`config.mk`:
```
export PLATFORM = ihp-sg13g2
export DESIGN_NAME = hilo_muldiv_flat
export DESIGN_NICKNAME = d
export VERILOG_FILES = /design/src/rtl/hilo_muldiv_if.sv /design/src/rtl/hilo_muldiv.sv /design/src/flat_wrapper.sv
export SDC_FILE = /design/constraint.sdc
export NUM_CORES = 2
export LEC_CHECK = 0
export BUFFER_PORTS_ARGS = -buffer_cell sg13g2_buf_2
export CORE_MARGIN = 20
export CORE_UTILIZATION = 50
export DETAILED_ROUTE_END_ITERATION = 16
export PLACE_DENSITY = 0.68
export RECOVER_POWER = 50
export SETUP_SLACK_MARGIN = 0.05
export SYNTH_ARGS = -nofsm -noshare
export SYNTH_HDL_FRONTEND = slang
export SYNTH_SLANG_ARGS = --single-unit
```
`constraint.sdc`:
```
create_clock -name clk -period 5.6 [get_ports clk]
set_input_delay 1.68 -clock clk [delete_from_list [all_inputs] [get_ports clk]]
set_output_delay 1.68 -clock clk [all_outputs]
set_load 0.05 [all_outputs]
```
`src/rtl/hilo_muldiv_if.sv`:
```
// Request/result bundle between the execute stage and the HI/LO multiply/divide unit.
interface hilo_muldiv_if #(
    parameter int unsigned WIDTH = 32
) ();
    logic             op_valid;
    logic             op_ready;
    logic [2:0]       op;
    logic [WIDTH-1:0] rs_val;
    logic [WIDTH-1:0] rt_val;
    logic             flush;
    logic             busy;
    logic             done;
    logic [WIDTH-1:0] hi;
    logic [WIDTH-1:0] lo;

    modport master (
        output op_valid, op, rs_val, rt_val, flush,
        input  op_ready, busy, done, hi, lo
    );

    modport slave (
        input  op_valid, op, rs_val, rt_val, flush,
        output op_ready, busy, done, hi, lo
    );
endinterface

```
`src/rtl/hilo_muldiv.sv`:
```
// Multi-cycle multiply/divide unit owning the MIPS HI/LO pair.
// Multiply is a fixed-latency multicycle path; divide is restoring radix-2 plus a sign-fix cycle.
module hilo_muldiv #(
    parameter int unsigned WIDTH   = 32,
    parameter int unsigned MUL_LAT = 2
) (
    input logic         clk,
    input logic         rst,
    hilo_muldiv_if.slave bus
);
    localparam int unsigned CW = $clog2(WIDTH + 1);
    localparam int unsigned MW = (MUL_LAT > 1) ? $clog2(MUL_LAT) : 1;

    typedef enum logic [1:0] {ST_IDLE, ST_MUL, ST_DIV, ST_FIX} state_e;
    typedef enum logic [2:0] {
        OP_NONE, OP_MULT, OP_MULTU, OP_DIV, OP_DIVU, OP_MTHI, OP_MTLO
    } op_e;

    state_e           state_q, state_d;
    logic [WIDTH-1:0] hi_q, hi_d, lo_q, lo_d;
    logic             done_q, done_d;
    logic [MW-1:0]    mcnt_q, mcnt_d;
    logic [CW-1:0]    cnt_q, cnt_d;
    // a_q: multiplicand, or dividend shifting out while quotient bits shift in
    logic [WIDTH-1:0] a_q, a_d, b_q, b_d;
    logic [WIDTH-1:0] rem_q, rem_d, rsraw_q, rsraw_d;
    logic             sgn_q, sgn_d, qneg_q, qneg_d, rneg_q, rneg_d, dz_q, dz_d;

    logic                 accept, dsigned, rs_neg, rt_neg, ge;
    logic [2*WIDTH-1:0]   ax, bx, prod;
    logic [WIDTH:0]       shifted, diff;
    logic [WIDTH-1:0]     q_fix, r_fix;

    always_ff @(posedge clk) begin
        if (rst) begin
            state_q <= ST_IDLE;
            hi_q    <= '0;
            lo_q    <= '0;
            done_q  <= 1'b0;
            mcnt_q  <= '0;
            cnt_q   <= '0;
            a_q     <= '0;
            b_q     <= '0;
            rem_q   <= '0;
            rsraw_q <= '0;
            sgn_q   <= 1'b0;
            qneg_q  <= 1'b0;
            rneg_q  <= 1'b0;
            dz_q    <= 1'b0;
        end else begin
            state_q <= state_d;
            hi_q    <= hi_d;
            lo_q    <= lo_d;
            done_q  <= done_d;
            mcnt_q  <= mcnt_d;
            cnt_q   <= cnt_d;
            a_q     <= a_d;
            b_q     <= b_d;
            rem_q   <= rem_d;
            rsraw_q <= rsraw_d;
            sgn_q   <= sgn_d;
            qneg_q  <= qneg_d;
            rneg_q  <= rneg_d;
            dz_q    <= dz_d;
        end
    end

    always_comb begin
        state_d = state_q;
        hi_d    = hi_q;
        lo_d    = lo_q;
        done_d  = 1'b0;
        mcnt_d  = mcnt_q;
        cnt_d   = cnt_q;
        a_d     = a_q;
        b_d     = b_q;
        rem_d   = rem_q;
        rsraw_d = rsraw_q;
        sgn_d   = sgn_q;
        qneg_d  = qneg_q;
        rneg_d  = rneg_q;
        dz_d    = dz_q;

        accept  = bus.op_valid && (state_q == ST_IDLE) && !bus.flush;
        dsigned = (bus.op == OP_DIV);
        rs_neg  = dsigned & bus.rs_val[WIDTH-1];
        rt_neg  = dsigned & bus.rt_val[WIDTH-1];

        // Sign-extending to 2*WIDTH makes the truncated product correct for both signednesses
        ax   = {{WIDTH{sgn_q & a_q[WIDTH-1]}}, a_q};
        bx   = {{WIDTH{sgn_q & b_q[WIDTH-1]}}, b_q};
        prod = ax * bx;

        shifted = {rem_q, a_q[WIDTH-1]};
        ge      = shifted >= {1'b0, b_q};
        diff    = shifted - {1'b0, b_q};
        q_fix   = qneg_q ? -a_q : a_q;
        r_fix   = rneg_q ? -rem_q : rem_q;

        case (state_q)
            ST_IDLE: begin
                if (accept) begin
                    case (bus.op)
                        OP_MULT, OP_MULTU: begin
                            a_d     = bus.rs_val;
                            b_d     = bus.rt_val;
                            sgn_d   = (bus.op == OP_MULT);
                            mcnt_d  = '0;
                            state_d = ST_MUL;
                        end
                        OP_DIV, OP_DIVU: begin
                            a_d     = rs_neg ? -bus.rs_val : bus.rs_val;
                            b_d     = rt_neg ? -bus.rt_val : bus.rt_val;
                            rem_d   = '0;
                            qneg_d  = rs_neg ^ rt_neg;
                            rneg_d  = rs_neg;
                            dz_d    = (bus.rt_val == '0);
                            rsraw_d = bus.rs_val;
                            cnt_d   = '0;
                            state_d = ST_DIV;
                        end
                        OP_MTHI: hi_d = bus.rs_val;
                        OP_MTLO: lo_d = bus.rs_val;
                        default: ;
                    endcase
                end
            end
            ST_MUL: begin
                if (bus.flush) begin
                    state_d = ST_IDLE;
                end else if (mcnt_q == MW'(MUL_LAT - 1)) begin
                    {hi_d, lo_d} = prod;
                    done_d       = 1'b1;
                    state_d      = ST_IDLE;
                end else begin
                    mcnt_d = mcnt_q + 1'b1;
                end
            end
            ST_DIV: begin
                if (bus.flush) begin
                    state_d = ST_IDLE;
                end else begin
                    rem_d = ge ? diff[WIDTH-1:0] : shifted[WIDTH-1:0];
                    a_d   = {a_q[WIDTH-2:0], ge};
                    if (cnt_q == CW'(WIDTH - 1)) begin
                        state_d = ST_FIX;
                    end else begin
                        cnt_d = cnt_q + 1'b1;
                    end
                end
            end
            ST_FIX: begin
                state_d = ST_IDLE;
                if (!bus.flush) begin
                    // Most-negative / -1 falls out naturally: the magnitude quotient is unchanged by negation
                    lo_d   = dz_q ? '1 : q_fix;
                    hi_d   = dz_q ? rsraw_q : r_fix;
                    done_d = 1'b1;
                end
            end
            default: state_d = ST_IDLE;
        endcase
    end

    assign bus.op_ready = (state_q == ST_IDLE);
    assign bus.busy     = (state_q != ST_IDLE);
    assign bus.done     = done_q;
    assign bus.hi       = hi_q;
    assign bus.lo       = lo_q;
endmodule
```
`src/flat_wrapper.sv`:
```
// flat-port wrapper written by rule: the top's interface ports become plain ports
module hilo_muldiv_flat 
#(
    parameter int unsigned WIDTH   = 32,
    parameter int unsigned MUL_LAT = 2
)
  (clk, rst, bus_op_valid, bus_op, bus_rs_val, bus_rt_val, bus_flush, bus_op_ready, bus_busy, bus_done, bus_hi, bus_lo);
  hilo_muldiv_if #(.WIDTH(WIDTH)) bus_i ();
  input logic clk;
  input logic rst;
  input wire logic [$bits(bus_i.op_valid)-1:0] bus_op_valid;
  input wire logic [$bits(bus_i.op)-1:0] bus_op;
  input wire logic [$bits(bus_i.rs_val)-1:0] bus_rs_val;
  input wire logic [$bits(bus_i.rt_val)-1:0] bus_rt_val;
  input wire logic [$bits(bus_i.flush)-1:0] bus_flush;
  output wire logic [$bits(bus_i.op_ready)-1:0] bus_op_ready;
  output wire logic [$bits(bus_i.busy)-1:0] bus_busy;
  output wire logic [$bits(bus_i.done)-1:0] bus_done;
  output wire logic [$bits(bus_i.hi)-1:0] bus_hi;
  output wire logic [$bits(bus_i.lo)-1:0] bus_lo;
  assign bus_i.op_valid = bus_op_valid;
  assign bus_i.op = bus_op;
  assign bus_i.rs_val = bus_rs_val;
  assign bus_i.rt_val = bus_rt_val;
  assign bus_i.flush = bus_flush;
  assign bus_op_ready = bus_i.op_ready;
  assign bus_busy = bus_i.busy;
  assign bus_done = bus_i.done;
  assign bus_hi = bus_i.hi;
  assign bus_lo = bus_i.lo;
  hilo_muldiv #(.WIDTH(WIDTH), .MUL_LAT(MUL_LAT)) u_core (.clk(clk), .rst(rst), .bus(bus_i));
endmodule
```
==> flow_summary.yaml <==
cts:
  clk_pin_slew_ns: 0.04
  clock_path_buffers: 3
  cts_hold_buf: 0
  cts_tree: "built"
  root_buffer: "buf_16"
  htree_levels: 2
  cts_buffers: 31
  cts_sinks: 206
  clk-insertion-delay-late_ns: 0.29
status:
  violations: "negative setup slack"
  status: "complete, but fails checks"
yosys:
  netlist.area_leader.share_pct: 20.6
  synth_area_um2: 127000
  yosysSeqAreaShare_pct: 7.93
  yosysTopAreaCell: "xnor2_1"
  avgSynthCellArea_um2: 11.0
  ys_types: 39
  synthTopCellsByArea: "xnor2_1 21%, nand2_1 11%, o21ai_1 8.4%"
  ys_seq_elements: 206
  yosysWarnings: 1
  synthCells: 11600
  synthFlopType: "dfrbpq_1"
sta:
  drv_fanout: 0
  maxSlewHeadroom_pct: 75.4
  fin_crit_ns: 6.17
  grt_setup_unrepaired: "yes"
  hold_viol_final: 0
  skew_ns: 0.0306
  holdWs_ns: 0.292
  post-route-period-util_pct: 110
  finalWorstSetupSlack_ns: -0.565
  fin_tns_setup_ns: -5.84
  worst_pin_slew_ns: 0.618
  slew_viol_final: 0
  fmax_ghz: 0.162
  finalSetupViolCount: 20
placement:
  gp_congestion: 0.560
  place_area_um2: 146000
  dp.cells: 14100
  post-place-ws_ns: -0.557
  place.detailed.hpwl_um: 333000
  portBuffers: 137
floorplanning:
  num_io_pins: 138
  n_tap_cell: 0
  die_y_um: 544
  die_x_um: 544
  initial_utilization_pct: 50.6
  core_um2: 251000
  fp.dieArea_um2: 296000
  rows: 132
critical_path:
  startpoint_type: "flop"
  critPathMaxFanout: 8
  cpMaxStageDelayCell: "a221oi_1"
  worstSetupPathType: "reg -> reg"
  cp.required_ns: 5.75
  slowest_delay_ns: 0.42
  end_kind: "flop"
  critPathArrivalTime_ns: 6.32
global_route:
  track_usage_pct: 16.2
  grt-ovfl-total: 0
  antenna_found_initial: 4
  grt_max_degree: 9
  grt_pass1_vias: 78800
  grt_pass1_wl_um: 568000
pwr:
  seqPwrFrac_pct: 37.1
  p_sw_share_pct: 32.6
  leakagePower_nw: 7050
  vdd_ir_drop_max_v: 0.00450
  p_int_mw: 3.75
  power_density_nw_per_um2: 36.7
  clkPwrFrac_pct: 25.7
  share_comb_of_total_power_pct: 37.2
  p_switching_mw: 1.82
  power_mw: 5.58
cells_and_area:
  layout_common_cells: "3213 x buf_1, 1950 x nand2_1, 1805 x xnor2_1"
  fin_area_um2: 152000
  mostFrequentLayoutCell: "buf_1"
  post-route-util_pct: 60.4
  layout.nets: 14600
  area_growth_pct: 19.4
  final_cells: 14500
  antenna_cells_inserted: 0
  drive_gt1_share_pct: 8.28
  fillCellCount: 14400
routing:
  wire_per_inst_um: 26.9
  dr.pass1.iters: 5
  drtIter0Drc: 7734
  postRouteAntennaNets: 0
  drt-total-wl_um: 390000
  viasPerCell: 6.15
  vias: 89200
  drc_errors: 0
hold_path:
  worst_hold_path_type: "reg -> reg"
job:
  maxCapViolCount: 0
==> flip-flops by register name, indices dropped and copies added (netlist names) <==
name and cells:
u_core.qneg_q 1, u_core.bus.hi 32, u_core.bus.lo 32, u_core.rem_q 32, u_core.rneg_q 1, u_core.rsraw_q 32, u_core.dz_q 1, u_core.mcnt_q 1
u_core.state_q 2, u_core.b_q 32, u_core.sgn_q 1, u_core.a_q 32, u_core.cnt_q 6, u_core.bus.done 1
==> per-layer routing <==
layer	wire length (µm)	vias up	GRT usage (%)
Metal3	164000	5832	25.0
Metal4	51800	194	3.02
Metal2	173000	39800	38.0
Metal1	-	43300	-
Metal5	2160	-	0.0590
==> Yosys cell counts, drive strengths merged, types with 13 or more instances <==
| cell type | count |
|---|---|
| nand2 | 1995 |
| xnor2 | 1805 |
| buf | 1436 |
| o21ai | 1176 |
| nor2 | 909 |
| a21oi | 810 |
| xor2 | 615 |
| and2 | 314 |
| inv | 264 |
| a22oi | 250 |
| a21o | 248 |
| or2 | 232 |
| nand4 | 228 |
| nand2b | 219 |
| dfrbpq | 206 |
| nor2b | 175 |
| nor3 | 164 |
| nand3 | 159 |
| a221oi | 94 |
| or3 | 78 |
| and3 | 50 |
| nand3b | 44 |
| and4 | 40 |
| nor4 | 37 |
| mux2 | 33 |
| or4 | 13 |
==> power by group through the flow <==
stage | Combinational, mW | Sequential (mW) | Clock [mW]
CTS | 1.97 | 2.07 | 1.41
detailed placement | 1.92 | 2.09 | 0
floorplan | 1.22 | 2.09 | 0
global placement | 1.87 | 2.09 | 0
finish | 2.07 | 2.07 | 1.43
global route | 2.22 | 2.07 | 1.48
==> path summary, 6_finish.rpt <==
path / slack (ns) / cells past startpoint / from / to
worst max-delay path: -0.57 / 44 / u_core.b_q[20]$_SDFFE_PP0P_ / u_core.bus.hi[31]$_SDFFE_PP0P_
worst min-delay path: 0.29 / 2 / u_core.cnt_q[4]$_SDFFE_PP0P_ / u_core.cnt_q[4]$_SDFFE_PP0P_
worst max register to register: -0.57 / 44 / u_core.b_q[20]$_SDFFE_PP0P_ / u_core.bus.hi[31]$_SDFFE_PP0P_
worst min register to register: 0.29 / 2 / u_core.cnt_q[4]$_SDFFE_PP0P_ / u_core.cnt_q[4]$_SDFFE_PP0P_
==> repair_timing <==
action,CTS,global route
setup buffers,189,213
gates resized for setup,133,278
endpoints found under the setup margin,50,75
endpoints found under the hold margin,0,0
pin swaps,176,433
==> worst max-delay path: cells and delay by family, from the launching register on <==
family                    cells  cell delay, ns
AOI/OAI and AO/OA            17            2.43
buffers and inverters        12            1.54
and+or+nand+nor               9            0.98
xor gates and xnor gates      6            0.87
DFF                           1            0.20
==> layout make-up <==
class,instances,area [µm²],area share (%)
clock inverter,2,10.9,0.00717
sequential,206,10100,6.67
multi-input combinational,9688,101000,66.2
tie,206,1500,0.984
inverter,264,1450,0.957
timing repair buffer,4102,36800,24.2
clock buffer,33,1500,0.985
==> cell families (layout without fill, tap and decap cells) <==
group / Yosys count / count (layout) / share of synthesized area (%)
compound gates: 2578 / 2578 / 19.9
xor+xnor: 2420 / 2420 / 27.6
other cells: 1 / 206 / 0.00571
flops: 206 / 206 / 7.93
simple gates: 4657 / 4657 / 30.3
mux: 33 / 33 / 0.471
buf+inv: 1700 / 4401 / 13.8
No activity file was read; power rests on OpenSTA's default activity.
